===== config.mk =====
export PLATFORM = asap7
export DESIGN_NAME = cmd_parse_ascii
export DESIGN_NICKNAME = d
export VERILOG_FILES = /design/src/rtl/cmd_parse_ascii.sv
export SDC_FILE = /design/constraint.sdc
export NUM_CORES = 1
export LEC_CHECK = 0
export BUFFER_PORTS_ARGS = -buffer_cell BUFx2_ASAP7_75t_R
export CORE_AREA = 2 2 28.9 29.1
export CORNER = BC
export DETAILED_ROUTE_END_ITERATION = 10
export DIE_AREA = 0 0 30.9 31.1
export GPL_ROUTABILITY_DRIVEN = 0
export PLACE_DENSITY_LB_ADDON = 0.12
export SLEW_MARGIN = 20
export SYNTH_ARGS = -nofsm -noshare
export SYNTH_HDL_FRONTEND = slang
export SYNTH_SLANG_ARGS = --single-unit

===== constraint.sdc =====
# times in ps, capacitances in fF
create_clock -name clk -period 375 [get_ports clk]
set_clock_uncertainty 15 [all_clocks]
set_input_delay 18.75 -clock clk [delete_from_list [all_inputs] [get_ports clk]]
set_output_delay 18.75 -clock clk [all_outputs]
set_load 1 [all_outputs]

===== src/rtl/cmd_parse_ascii.sv =====
// Line-oriented ASCII command receiver: K/P load 128-bit key/plaintext from 32 hex digits,
// G/H set or clear the run level. Malformed or stalled commands are counted and dropped.
module cmd_parse_ascii #(
    parameter int unsigned TIMEOUT_COUNT = 50_000_000
) (
    input  logic         clk,
    input  logic         rst_n,
    input  logic [7:0]   data,
    input  logic         valid,
    output logic         require,
    output logic [127:0] key,
    output logic [127:0] plain,
    output logic         key_load,
    output logic         plain_load,
    output logic         run,
    output logic         cmd_err,
    output logic [15:0]  err_count,
    output logic [2:0]   dbg_state
);

    localparam int unsigned TW = (TIMEOUT_COUNT > 2) ? $clog2(TIMEOUT_COUNT) : 1;
    localparam logic [TW-1:0] TMO_LAST = TW'(TIMEOUT_COUNT - 1);

    localparam logic [7:0] L_K = 8'h4B;
    localparam logic [7:0] L_P = 8'h50;
    localparam logic [7:0] L_G = 8'h47;
    localparam logic [7:0] L_H = 8'h48;

    typedef enum logic [2:0] {
        S_IDLE      = 3'd0,
        S_HEX       = 3'd1,
        S_WAIT_TERM = 3'd2,
        S_CTRL      = 3'd3,
        S_DISCARD   = 3'd4,
        S_COMMIT    = 3'd5
    } state_t;

    typedef enum logic [1:0] {
        CMD_KEY   = 2'd0,
        CMD_PLAIN = 2'd1,
        CMD_GO    = 2'd2,
        CMD_HALT  = 2'd3
    } cmd_t;

    state_t         state_q;
    cmd_t           cmd_q;
    logic [127:0]   shift_q;
    logic [5:0]     cnt_q;
    logic [TW-1:0]  tmo_q;
    logic           require_q;
    logic [127:0]   key_q;
    logic [127:0]   plain_q;
    logic           key_load_q;
    logic           plain_load_q;
    logic           run_q;
    logic           cmd_err_q;
    logic [15:0]    err_q;

    // Handshake: a byte moves on a rising edge where valid && require are both high.
    logic       accept;
    logic       is_term;
    logic       is_space;
    logic [7:0] letter;
    logic       hex_ok;
    logic [3:0] hex_nib;
    logic       is_cmd;
    logic       tmo_fire;
    logic       in_cmd;
    logic       byte_err;
    logic       tmo_err;

    always_comb begin
        accept   = valid && require_q;
        is_term  = (data == 8'h0D) || (data == 8'h0A);
        is_space = (data == 8'h20);
        // Clearing bit 5 folds lower-case letters onto upper-case.
        letter   = {data[7:6], 1'b0, data[4:0]};
        hex_ok   = 1'b0;
        hex_nib  = 4'h0;
        if ((data >= 8'h30) && (data <= 8'h39)) begin
            hex_ok  = 1'b1;
            hex_nib = data[3:0];
        end else if ((letter >= 8'h41) && (letter <= 8'h46)) begin
            hex_ok  = 1'b1;
            hex_nib = data[3:0] + 4'd9;
        end
        is_cmd   = (letter == L_K) || (letter == L_P) || (letter == L_G) || (letter == L_H);
        tmo_fire = (tmo_q == TMO_LAST);
        in_cmd   = (state_q == S_HEX) || (state_q == S_WAIT_TERM) || (state_q == S_CTRL);
        byte_err = 1'b0;
        if (accept) begin
            unique case (state_q)
                S_IDLE:      byte_err = !is_term && !is_space && !is_cmd;
                S_HEX:       byte_err = !hex_ok;
                S_WAIT_TERM: byte_err = !is_term;
                S_CTRL:      byte_err = !is_term;
                default:     byte_err = 1'b0;
            endcase
        end
        tmo_err = !accept && tmo_fire && in_cmd;
    end

    always_ff @(posedge clk or negedge rst_n) begin
        if (!rst_n) begin
            state_q      <= S_IDLE;
            cmd_q        <= CMD_KEY;
            shift_q      <= '0;
            cnt_q        <= '0;
            tmo_q        <= '0;
            require_q    <= 1'b0;
            key_q        <= '0;
            plain_q      <= '0;
            key_load_q   <= 1'b0;
            plain_load_q <= 1'b0;
            run_q        <= 1'b0;
            cmd_err_q    <= 1'b0;
            err_q        <= '0;
        end else begin
            require_q    <= 1'b1;
            key_load_q   <= 1'b0;
            plain_load_q <= 1'b0;
            cmd_err_q    <= byte_err || tmo_err;
            if ((byte_err || tmo_err) && (err_q != 16'hFFFF)) begin
                err_q <= err_q + 16'd1;
            end

            if (accept || tmo_fire || (state_q == S_IDLE) || (state_q == S_COMMIT)) begin
                tmo_q <= '0;
            end else begin
                tmo_q <= tmo_q + TW'(1);
            end

            unique case (state_q)
                S_IDLE: begin
                    if (accept && !is_term && !is_space) begin
                        if ((letter == L_K) || (letter == L_P)) begin
                            shift_q <= '0;
                            cnt_q   <= '0;
                            cmd_q   <= (letter == L_K) ? CMD_KEY : CMD_PLAIN;
                            state_q <= S_HEX;
                        end else if ((letter == L_G) || (letter == L_H)) begin
                            cmd_q   <= (letter == L_G) ? CMD_GO : CMD_HALT;
                            state_q <= S_CTRL;
                        end else begin
                            state_q <= S_DISCARD;
                        end
                    end
                end
                S_HEX: begin
                    if (accept) begin
                        if (hex_ok) begin
                            shift_q <= {shift_q[123:0], hex_nib};
                            cnt_q   <= cnt_q + 6'd1;
                            if (cnt_q == 6'd31) begin
                                state_q <= S_WAIT_TERM;
                            end
                        end else if (is_term) begin
                            state_q <= S_IDLE;
                        end else begin
                            state_q <= S_DISCARD;
                        end
                    end else if (tmo_fire) begin
                        state_q <= S_IDLE;
                    end
                end
                S_WAIT_TERM: begin
                    if (accept) begin
                        if (is_term) begin
                            state_q   <= S_COMMIT;
                            require_q <= 1'b0;
                            if (cmd_q == CMD_KEY) begin
                                key_q      <= shift_q;
                                key_load_q <= 1'b1;
                            end else begin
                                plain_q      <= shift_q;
                                plain_load_q <= 1'b1;
                            end
                        end else begin
                            state_q <= S_DISCARD;
                        end
                    end else if (tmo_fire) begin
                        state_q <= S_IDLE;
                    end
                end
                S_CTRL: begin
                    if (accept) begin
                        if (is_term) begin
                            state_q   <= S_COMMIT;
                            require_q <= 1'b0;
                            run_q     <= (cmd_q == CMD_GO);
                        end else begin
                            state_q <= S_DISCARD;
                        end
                    end else if (tmo_fire) begin
                        state_q <= S_IDLE;
                    end
                end
                S_DISCARD: begin
                    if ((accept && is_term) || (!accept && tmo_fire)) begin
                        state_q <= S_IDLE;
                    end
                end
                S_COMMIT: begin
                    state_q <= S_IDLE;
                end
                default: begin
                    state_q <= S_IDLE;
                end
            endcase
        end
    end

    assign require    = require_q;
    assign key        = key_q;
    assign plain      = plain_q;
    assign key_load   = key_load_q;
    assign plain_load = plain_load_q;
    assign run        = run_q;
    assign cmd_err    = cmd_err_q;
    assign err_count  = err_q;
    assign dbg_state  = state_q;

endmodule


* Yosys cells after proc, flatten, opt, wreduce, memory -nomap -nowiden *
Index checks and enable logic that the tools add are counted.

operators by class
  $add $sub $neg = 4
  order comparisons = 4
  equal/unequal tests = 22
  muxes and demuxes = 44
  bitwise gates (word level) = 1
  reductions and logical operators = 39

operator list
  cell                                                  count
  2-to-1 mux 128 bit                                    4
  one-hot mux 128 bit (2 select lines)                  1
  2-to-1 mux 3 bit                                      10
  equality test 7 x 6 -> 1 bit (second input constant)  4
  adder 26 x 1 -> 26 bit (second input constant)        1
  equality test 26 bit (second input constant)          1
  2-to-1 mux 26 bit                                     1
  2-to-1 mux 6 bit                                      4
  2-to-1 mux 1 bit                                      17
  adder 16 x 1 -> 16 bit (second input constant)        1
  equality test 8 x 4 -> 1 bit (second input constant)  2
  inequality test 16 bit (second input constant)        1
  logical OR 1 bit                                      12
  one-hot mux 3 bit (4 select lines)                    1
  one-hot mux 6 bit (2 select lines)                    1
  logical AND 1 bit                                     11
  AND reduction 3 bit                                   3
  equality test 8 x 6 -> 1 bit (second input constant)  1
  >= comparator 8 x 6 -> 1 bit (second input constant)  1
  >= comparator 8 x 7 -> 1 bit (second input constant)  1
  <= comparator 8 x 6 -> 1 bit (second input constant)  1
  <= comparator 8 x 7 -> 1 bit (second input constant)  1
  2-to-1 mux 4 bit                                      2
  AND reduction 4 bit                                   2
  19 further kinds                                      30

storage, ports and cells
  register bits after elaboration = 442
  input bits = 11
  output and inout port bits = 280
  word-level logic and storage cells = 127

* Logic depth before layout (Yosys ltp) *
Gate-level depths: netlist of the first run.

  word-level depth = 10
  gate-level depth with buffers = 13
  depth with buffers taken out = 9

* Least setup slack after synthesis of the first run *
OpenSTA, ideal clock, no wires.

  path kind = register to register
  start = reg err_q[1] (netlist: err_count[1])
  end = reg err_q[8] (netlist: err_count[8])
  setup time = 14.7 ps
  arrival time = 273.2 ps
  data required time = 345.3 ps
  path slack = 72.1 ps
  cell stages (with the launch flop) = 10
  path buffers = 1
  period minus slack after synthesis = 302.9 ps
  path through = DFFASRHQNx1 > OR5x1 > OR4x1 > OR5x1 > OR3x1 > OR2x2 > NOR2x2 > BUFx6f > OR3x1 > XNOR2x2

on the way
  cells in the longest elaborated chain, start to end = 2
  elaborated cells on any way between the ends = 3
  those cells by class = add/sub: 1; eq/ne: 1; reduce/logical: 1

ends and longest elaborated chain
  item                                                            line  text
  from (decl)                                                     57    logic [15:0] err_q;
  from (signal assigned)                                          124   err_q <= err_q + 16'd1;
  branches (longest 2 deep; another with adder 16 x 1 -> 16 bit)  n/a

Parallel ways; which one is timed is not known.
A chain may end at the register's enable or synchronous reset.

* Worst setup path in the final report of the first run *
  start = reg state_q[0] (netlist: dbg_state[0])
  end = reg shift_q[3]

on the way
  cells in the longest elaborated chain, start to end = 3
  elaborated cells on any way between the ends = 9
  those cells by class = eq/ne: 5; mux: 1; reduce/logical: 3

ends and longest elaborated chain
  item                                                                      line  text
  from (decl)                                                               45    state_t state_q;
  from (signal assigned)                                                    105   state_q <= S_IDLE;
  from (signal assigned)                                                    140   state_q <= S_HEX;
  from (signal assigned)                                                    143   state_q <= S_CTRL;
  equality test 3 x 1 -> 1 bit / logical NOT 3 bit (equally long branches)  133   unique case (state_q)
  inequality test 2 bit (no source line) (tied with other cells)            n/a
  AND reduction 5 bit (no source line)                                      n/a
  to (signal assigned)                                                      152   shift_q <= {shift_q[123:0], hex_nib};
  to (decl)                                                                 47    logic [127:0] shift_q;

Several ways; a longest one is shown, not always the timed one.

==> reports/qor.yml, run 1 <==
status: "finished, final reports clean"
rsz0062_at_grt: "false"
endpoint_kind: "flip-flop"
worst_path_max_delay_cell: "DFFASRHQNx1"
fmax_mhz: 3000
htreeDepth: 1
yosysWarnings: 1
hp-class: "in2async"
wl_m4_um: 558
ir_drop_mv: 5.27
ys_seq_elements: 442
drtIter0Drc: 502
cap_violations: 0
setup_viol: 0
syn_avg_cell_area_um2: 0.163
layout.cells.non_filler: 2717
worst_path_dominant_cell_family: "buffers and inverters"
synthesis.area_um2: 279
critical_path_required_ps: 419
r2r-start: "dbg_state[0]"
synth_xor_area_share_pct: 1.12
cellPowerDensity_nw_per_um2: 10500
crit_top_cell: "INVx1"
slew_viol_final: 0
diodes: 0
synth_top_area_share_pct: 60.1
final_nets: 2462
cp-startpoint: "dbg_state[0]"
cts_num_sinks: 442
drt-wirelength-per-cell_um: 2.35
crit_fanout: 21
synth_comb_area_leader: "compound AO/OA/AOI/OAI gates"
rows: 99
root_buffer: "BUFx8"
cp_num_buf_inv: 4
die_h_um: 31.1
drtAntennaViolNets: 0
viasPerCell: 6.66
synthFlopType: "DFFASRHQNx1"
leakage_uw: 0.184
drc_errors: 0
wirelength_mm: 6.38
start_util_pct: 38.8
portBuffers: 290
grt_pass1_vias: 15900
clkLatencyLatePin_ps: 78
yosys.area_share.simple_pct: 13.1
tightest_slew_ps: 203
crit_path_start_kind: "flip-flop"
cts-buffers-inserted: 25
io_pins: 291
area.sequential_um2: 168
multi_input_area_um2: 90.1
synth_fa_ha_area_share_pct: 0
yosysMostFrequentCell: "DFFASRHQNx1"
grt_max_degree: 82
dieArea_um2: 961
dp.cells: 2636
topRoutingLayerUsed: "M5"
path_clk_slew_ps: 15
grt_overflow: 0
synthDistinctLibCells: 33
wl_m3_mm: 3.09
hold_viol: 0
die_width_um: 30.9
cp_cell_sequence: "INVx1 -> AND3x1 -> INVx1 -> AOI21x1 -> NAND2x2 -> BUFx3 -> OAI22x1 -> BUFx2"
ys_seq_area_share_pct: 60.1
track_usage_pct: 7.69
ys_top_cells_by_area: "DFFASRHQNx1 60%, OA21x2 9.9%, NAND2x1 8.9%"
finalCriticalPeriod_ps: 333
dp_hpwl_mm: 4.51
maxSlewHeadroom_pct: 36.6
drive_above_1_share_pct: 29.6
cts_buffer_depth: 3
ctsHoldBuffers: 34
cpPeakStageDelay_ps: 58
yosys.area.top_type: "DFFASRHQNx1"
setup_tns_ps: 0
vias: 18100
cp.arrival_ps: 377
syn_to_final_growth_pct: 20.9
fillerInstances: 3772
cts_tree: "done"
grt_pass1_wl_mm: 9.61
core_area_um2: 717
synth_compound_area_share_pct: 18.0
cts_setup_buffers: 0
first_pass_iters: 4
synthTopCellsByCount: "442 x DFFASRHQNx1, 304 x INVx1, 285 x NAND2x1"
synthCells: 1714
criticalPathCategory: "reg2reg"
m2_length_mm: 2.54
fin_crit_sh_pct: 88.8
ys_async_sr_fraction_pct: 100
power breakdown:
part | leakage (uW) | total (uW) | internal [uW] | switching [uW]
sequential | 0.0479 | 1810 | 1470 | 341
combinational | 0.126 | 381 | 182 | 199
clock | 0.00972 | 1350 | 697 | 655
final cells by class:
cell class              count  share of cell area (%)
flip-flops and latches    442                    49.7
multi-input cells         866                    26.7
repair buffers            367                    8.61
tie cells                 442                    5.74
inverters                 307                    4.01
clock buffers              36                    2.70
well taps                 248                    2.15
clock inverters             9                   0.342
state kept, by name (all words and copies together), names as in the netlist:
register and flops:
run 1, key 128, cmd_err 1, cnt_q 6
dbg_state 3, require 1, tmo_q 26, plain 128
cmd_q 2, err_count 16, shift_q 128, plain_load 1
key_load 1
worst paths after layout:
| path | slack [ps] | to | cells after the start |
|---|---|---|---|
| min in group clk | 6 | shift_q[1] | 6 |
| min | 4 | shift_q[103] | 7 |
| max in group asynchronous | 219 | plain[45] | 9 |
| min reg2reg | 26 | cnt_q[5] | 1 |
| max reg2reg | 42 | shift_q[3] | 8 |
| max | 42 | shift_q[3] | 8 |
cell usage in the layout (no fill, tap or decap), types with 2 or more instances in the layout:
cell and instances:
BUFx16f 23, AND4x1 4, XOR2x2 4, INVx2 2, XNOR2x1 6, BUFx3 20, DFFASRHQNx1 442, OR3x1 30
BUFx6f 21, NOR2x1 11, AO221x1 2, INVx3 5, BUFx12 2, INVx1 304, OA21x2 269, NAND2x1 284
BUFx2 328, XNOR2x2 9, TIEHIx1 442, INVx5 3, AND2x2 14, OAI22x1 126, OA211x2 5, OR4x1 17
AOI21x1 6, AND3x1 27, BUFx8 9, AO21x1 16, OAI21x1 9, OR5x1 8, OR2x2 13
tightest hold or removal path, cell delays in order:
cell and delay, ps:
BUFx2 10, BUFx2 11, BUFx2 11, BUFx2 11
BUFx2 12, BUFx8 17, BUFx6f 21
per-stage QoR:
step                worst slack, ps  util, %  hold WS, ps  instance area, um2  power (uW)
finish                         41.9     47.0         4.33                 337        3550
global route                   27.0     47.0         2.89                 337        3660
CTS                            41.7     46.9         1.35                 337        3570
detailed placement             48.4     45.1         16.5                 324        2210
global placement               51.0     45.1         15.7                 324        2210
floorplan                      72.1        -        -13.2                 298        2080
cell families after synthesis:
kind of cell | count (synthesis)
buffers and inverters | 405
other | 1
DFF | 442
xor gates and xnor gates | 19
and+or+nand+nor | 411
AOI/OAI and AO/OA | 436
metal layers:
metal / up-vias / global-route usage [%]
M7: - / 0
M2: 10500 / 18.4
M3: 905 / 15.4
M5: 0 / 1.44
M6: 0 / 0
M4: 196 / 2.45
M1: 6473 / -
Note: power is estimated with default switching activity, not from simulation.
==> inputs of run 2 (changes only) <==
--- a/config.mk
+++ b/config.mk
@@ -11,6 +11,7 @@
 export DETAILED_ROUTE_END_ITERATION = 10
 export DIE_AREA = 0 0 30.9 31.1
 export GPL_ROUTABILITY_DRIVEN = 0
+export MAX_ROUTING_LAYER = M5
 export PLACE_DENSITY_LB_ADDON = 0.12
 export SLEW_MARGIN = 20
 export SYNTH_ARGS = -nofsm -noshare
==> run 2 against run 1 <==
  * Design area is essentially flat
  * Sequential power about the same
  * Register-to-register slack better by 4 ps
  * Global-route usage grew 2.3 points
  * Largest power group unchanged
==> reports/qor.yml, run 2 (synthesis gave the netlist of run 1 again) <==
status: "finished, final reports clean"
die_width_um: 30.9
dp_hpwl_mm: 4.57
cts-buffers-inserted: 25
fin_crit_sh_pct: 87.6
crit_fanout: 12
cp.arrival_ps: 375
rsz0062_at_grt: "false"
rows: 99
ir_drop_mv: 4.77
path_clk_slew_ps: 15
core_area_um2: 717
final_core_util_pct: 47.0
die_h_um: 31.1
drt-wirelength-per-cell_um: 2.34
hp-class: "in2async"
diodes: 0
final_cell_area_um2: 337
setup_viol: 0
cts_setup_buffers: 0
drc_errors: 0
clkLatencyLatePin_ps: 78
wirelength_mm: 6.37
holdWs_ps: 6.70
cts_num_sinks: 442
crit_top_cell: "OR5x1"
cpPeakStageDelay_ps: 55
drtAntennaViolNets: 0
endpoint_kind: "flip-flop"
portBuffers: 290
dpl_cell_area_um2: 325
syn_to_final_growth_pct: 21.0
dieArea_um2: 961
fmax_mhz: 3040
p_total_uw: 3540
grt_pass1_wl_mm: 9.57
cellPowerDensity_nw_per_um2: 10500
critical_path_required_ps: 421
root_buffer: "BUFx8"
worst_path_max_delay_cell: "DFFASRHQNx1"
viasPerCell: 6.63
drtIter0Drc: 478
finalCriticalPeriod_ps: 329
first_pass_iters: 3
slew_viol_final: 0
start_util_pct: 38.8
hold_viol: 0
final_nets: 2465
drive_above_1_share_pct: 29.7
cts_resized: 0
ctsHoldBuffers: 31
cts_buffer_depth: 3
maxSlewHeadroom_pct: 43.2
cap_violations: 0
grt_pass1_vias: 16000
setup_tns_ps: 0
grt_max_degree: 89
track_usage_pct: 10.0
cts_tree: "done"
vias: 18000
final_cell_mix: "442 x DFFASRHQNx1, 442 x TIEHIx1, 322 x BUFx2"
htreeDepth: 1
tightest_slew_ps: 182
grt_overflow: 0
leakage_uw: 0.185
criticalPathCategory: "reg2reg"
cp_cell_sequence: "OR5x1 -> OR4x1 -> OR5x1 -> OR3x1 -> OR2x2 -> NOR2x2 -> OR5x1 -> XNOR2x2"
io_pins: 291
crit_path_start_kind: "flip-flop"
-- run 2: cell count changes in the layout (fill, tap and decap cells not counted), moves of 2 or more --
cell    before  now
INVx3        5    3
INVx4        0    5
BUFx6f      21   24
BUFx3       20   25
BUFx2      328  322
-- run 2: path summary, 6_finish.rpt --
check                              from             to  slack, ps  depth (start not counted)
setup / recovery           err_count[1]  err_count[10]         46                          8
max in group asynchronous         rst_n      plain[73]        213                          6
setup reg to reg           err_count[1]  err_count[10]         46                          8
min in group clk                data[0]     shift_q[1]          7                          6
hold / removal                    rst_n       cmd_q[0]          7                          5
hold reg to reg                cnt_q[5]       cnt_q[5]         25                          1
-- run 2: stage by stage --
step                worst slack [ps]  std cells
finish                          46.4       2720
global route                    41.4       2720
CTS                             50.3       2720
detailed placement              48.6       2644
global placement                49.7       2644
floorplan                       72.1       2155
-- run 2: cell type report --
cell class / count / area [um2]
Fill cell: 3796 / 380
Sequential cell: 442 / 168
Multi-Input combinational cell: 866 / 90.1
Timing Repair Buffer: 370 / 29.2
Tie cell: 442 / 19.3
Inverter: 307 / 13.5
Clock buffer: 34 / 9.01
Tap cell: 248 / 7.23
Clock inverter: 11 / 1.27
-- run 2: critical path, delay by kind of cell, from the launching register on --
family        cells  cell delay [ps]
xor+xnor          1               21
flops             1               55
simple gates      7              220
-- run 2: metal layers --
metal | up-vias | GRT usage (%) | wire length (um)
M7 | - | - | 0
M6 | 0 | - | 0
M5 | 0 | 1.49 | 205
M4 | 204 | 2.08 | 512
M3 | 913 | 15.3 | 3080
M2 | 10400 | 18.7 | 2570
M1 | 6481 | - | -
-- run 2: power breakdown --
group	internal, uW	switching [uW]
sequential	1470	343
clock	693	653
combinational	179	199
==> inputs of run 3 (changes only) <==
==> constraint.sdc (replaced) <==
# times in ps, capacitances in fF
create_clock -name clk -period 340 [get_ports clk]
set_clock_uncertainty 15 [all_clocks]
set_input_delay 17 -clock clk [delete_from_list [all_inputs] [get_ports clk]]
set_output_delay 17 -clock clk [all_outputs]
set_load 1 [all_outputs]
==> run 3 against run 2 <==
  * Power grew 12%
  * Sequential share of layout area shrank 0.62 points
  * Clock power grew 13%
  * Clock-buffer cell count grew 2
  * Worst hold slack lost 0.054 ps
  * Setup slack lost 34 ps
  * Sequential power grew 9%
  * Non-clock buffer count grew 31
  * Die area is the same
  * Critical endpoint unchanged
  * Largest cell class unchanged
==> reports/qor.yml, run 3 (synthesis gave the netlist of run 1 again) <==
die_width_um: 30.9
io_pins: 291
cp.arrival_ps: 371
syn_to_final_growth_pct: 22.5
grt_pass1_wl_mm: 9.73
leakage_uw: 0.190
final_core_util_pct: 47.6
fillerInstances: 3740
crit_fanout: 17
die_h_um: 31.1
wl_m3_mm: 3.12
ir_drop_mv: 5.08
cts_tree: "done"
grt_max_degree: 64
fmax_mhz: 3050
drc_errors: 0
slew_viol_final: 0
first_pass_iters: 4
htreeDepth: 1
tightest_slew_ps: 174
final_cell_mix: "442 x DFFASRHQNx1, 442 x TIEHIx1, 325 x BUFx2"
maxSlewHeadroom_pct: 45.7
start_util_pct: 38.8
finalCriticalPeriod_ps: 327
critical_path_required_ps: 384
portBuffers: 290
final_cell_area_um2: 341
setup_viol: 0
setup_tns_ps: 0
crit_path_start_kind: "flip-flop"
track_usage_pct: 10.1
status: "finished, final reports clean"
criticalPathCategory: "reg2reg"
hp-class: "in2async"
cts_buffer_depth: 3
root_buffer: "BUFx8"
r2r-end: "err_count[10]"
rrSetupSlack_ps: 13
rsz0062_at_grt: "false"
drive_above_1_share_pct: 30.7
drtAntennaViolNets: 0
path_clk_slew_ps: 16
hold_viol: 0
wirelength_mm: 6.51
endpoint_kind: "flip-flop"
vias: 18300
clkLatencyLatePin_ps: 74
grt_overflow: 0
cellPowerDensity_nw_per_um2: 11600
wl_m4_um: 519
drt-wirelength-per-cell_um: 2.37
fin_crit_sh_pct: 96.3
dp_hpwl_mm: 4.55
cap_violations: 0
drtIter0Drc: 458
m2_length_mm: 2.64
diodes: 0
dpl_cell_area_um2: 326
rows: 99
viasPerCell: 6.65
holdWs_ps: 6.64
p_total_uw: 3960
dieArea_um2: 961
cts-buffers-inserted: 24
grt_pass1_vias: 16100
rr_worst_depth: 8
cts_num_sinks: 442
r2r-start: "tmo_q[13]"
final_nets: 2496
core_area_um2: 717
## run 3: routing by layer
metal  part of all wire (%)  global-route usage, %
M5                      3.4                   1.63
M4                      8.0                   2.15
M2                       41                   19.0
M7                        0                      -
M6                        0                      -
M3                       48                   15.3
## run 3: timing repair
| item | in CTS | in global routing |
|---|---|---|
| setup buffers | 0 | 15 |
| hold buffers | 35 | 0 |
| setup endpoints to repair | 0 | 28 |
| gates resized for setup | 0 | 4 |
| endpoints found under the hold margin | 357 | 0 |
## run 3: worst max path at each step
stage / start / endpoint / cells after the start
after floorplan: err_count[1] / err_count[8] / 9
after global placement: tmo_q[13] / err_count[10] / 8
after detailed placement: tmo_q[13] / err_count[10] / 8
after CTS: tmo_q[13] / err_count[10] / 8
after global routing: tmo_q[13] / err_count[10] / 8
final: tmo_q[13] / err_count[10] / 8
## run 3: layout make-up
| cell class | count | area (um2) | share of cell area [%] |
|---|---|---|---|
| sequential | 442 | 168 | 49.1 |
| multi-input combinational | 866 | 90.2 | 26.4 |
| timing repair buffer | 401 | 33.2 | 9.72 |
| tie | 442 | 19.3 | 5.66 |
| inverter | 307 | 13.5 | 3.96 |
| clock buffer | 36 | 9.75 | 2.86 |
| tap | 248 | 7.23 | 2.12 |
| clock inverter | 7 | 0.583 | 0.171 |
| timing repair inverter | 1 | 0.0583 | 0.0171 |
## run 3: stage by stage
step,std cells,setup WS [ps]
floorplan,2155,37.1
global placement,2653,21.2
detailed placement,2653,19.9
CTS,2731,17.0
global route,2750,5.67
finish,2750,12.6
## run 3: power breakdown
part	total [uW]	switching [uW]	internal (uW)
Clock	1520	699	820
Combinational	449	234	214
Sequential	1990	366	1630
Total	3960	1300	2660
## run 3: worst max-delay path: stages (launching register included)
cell         delay, ps
DFFASRHQNx1         53
OR4x1               38
OR4x1               28
OR5x1               37
NOR2x1              13
AND4x1              25
AOI21x1             32
OR5x1               43
XNOR2x2             22
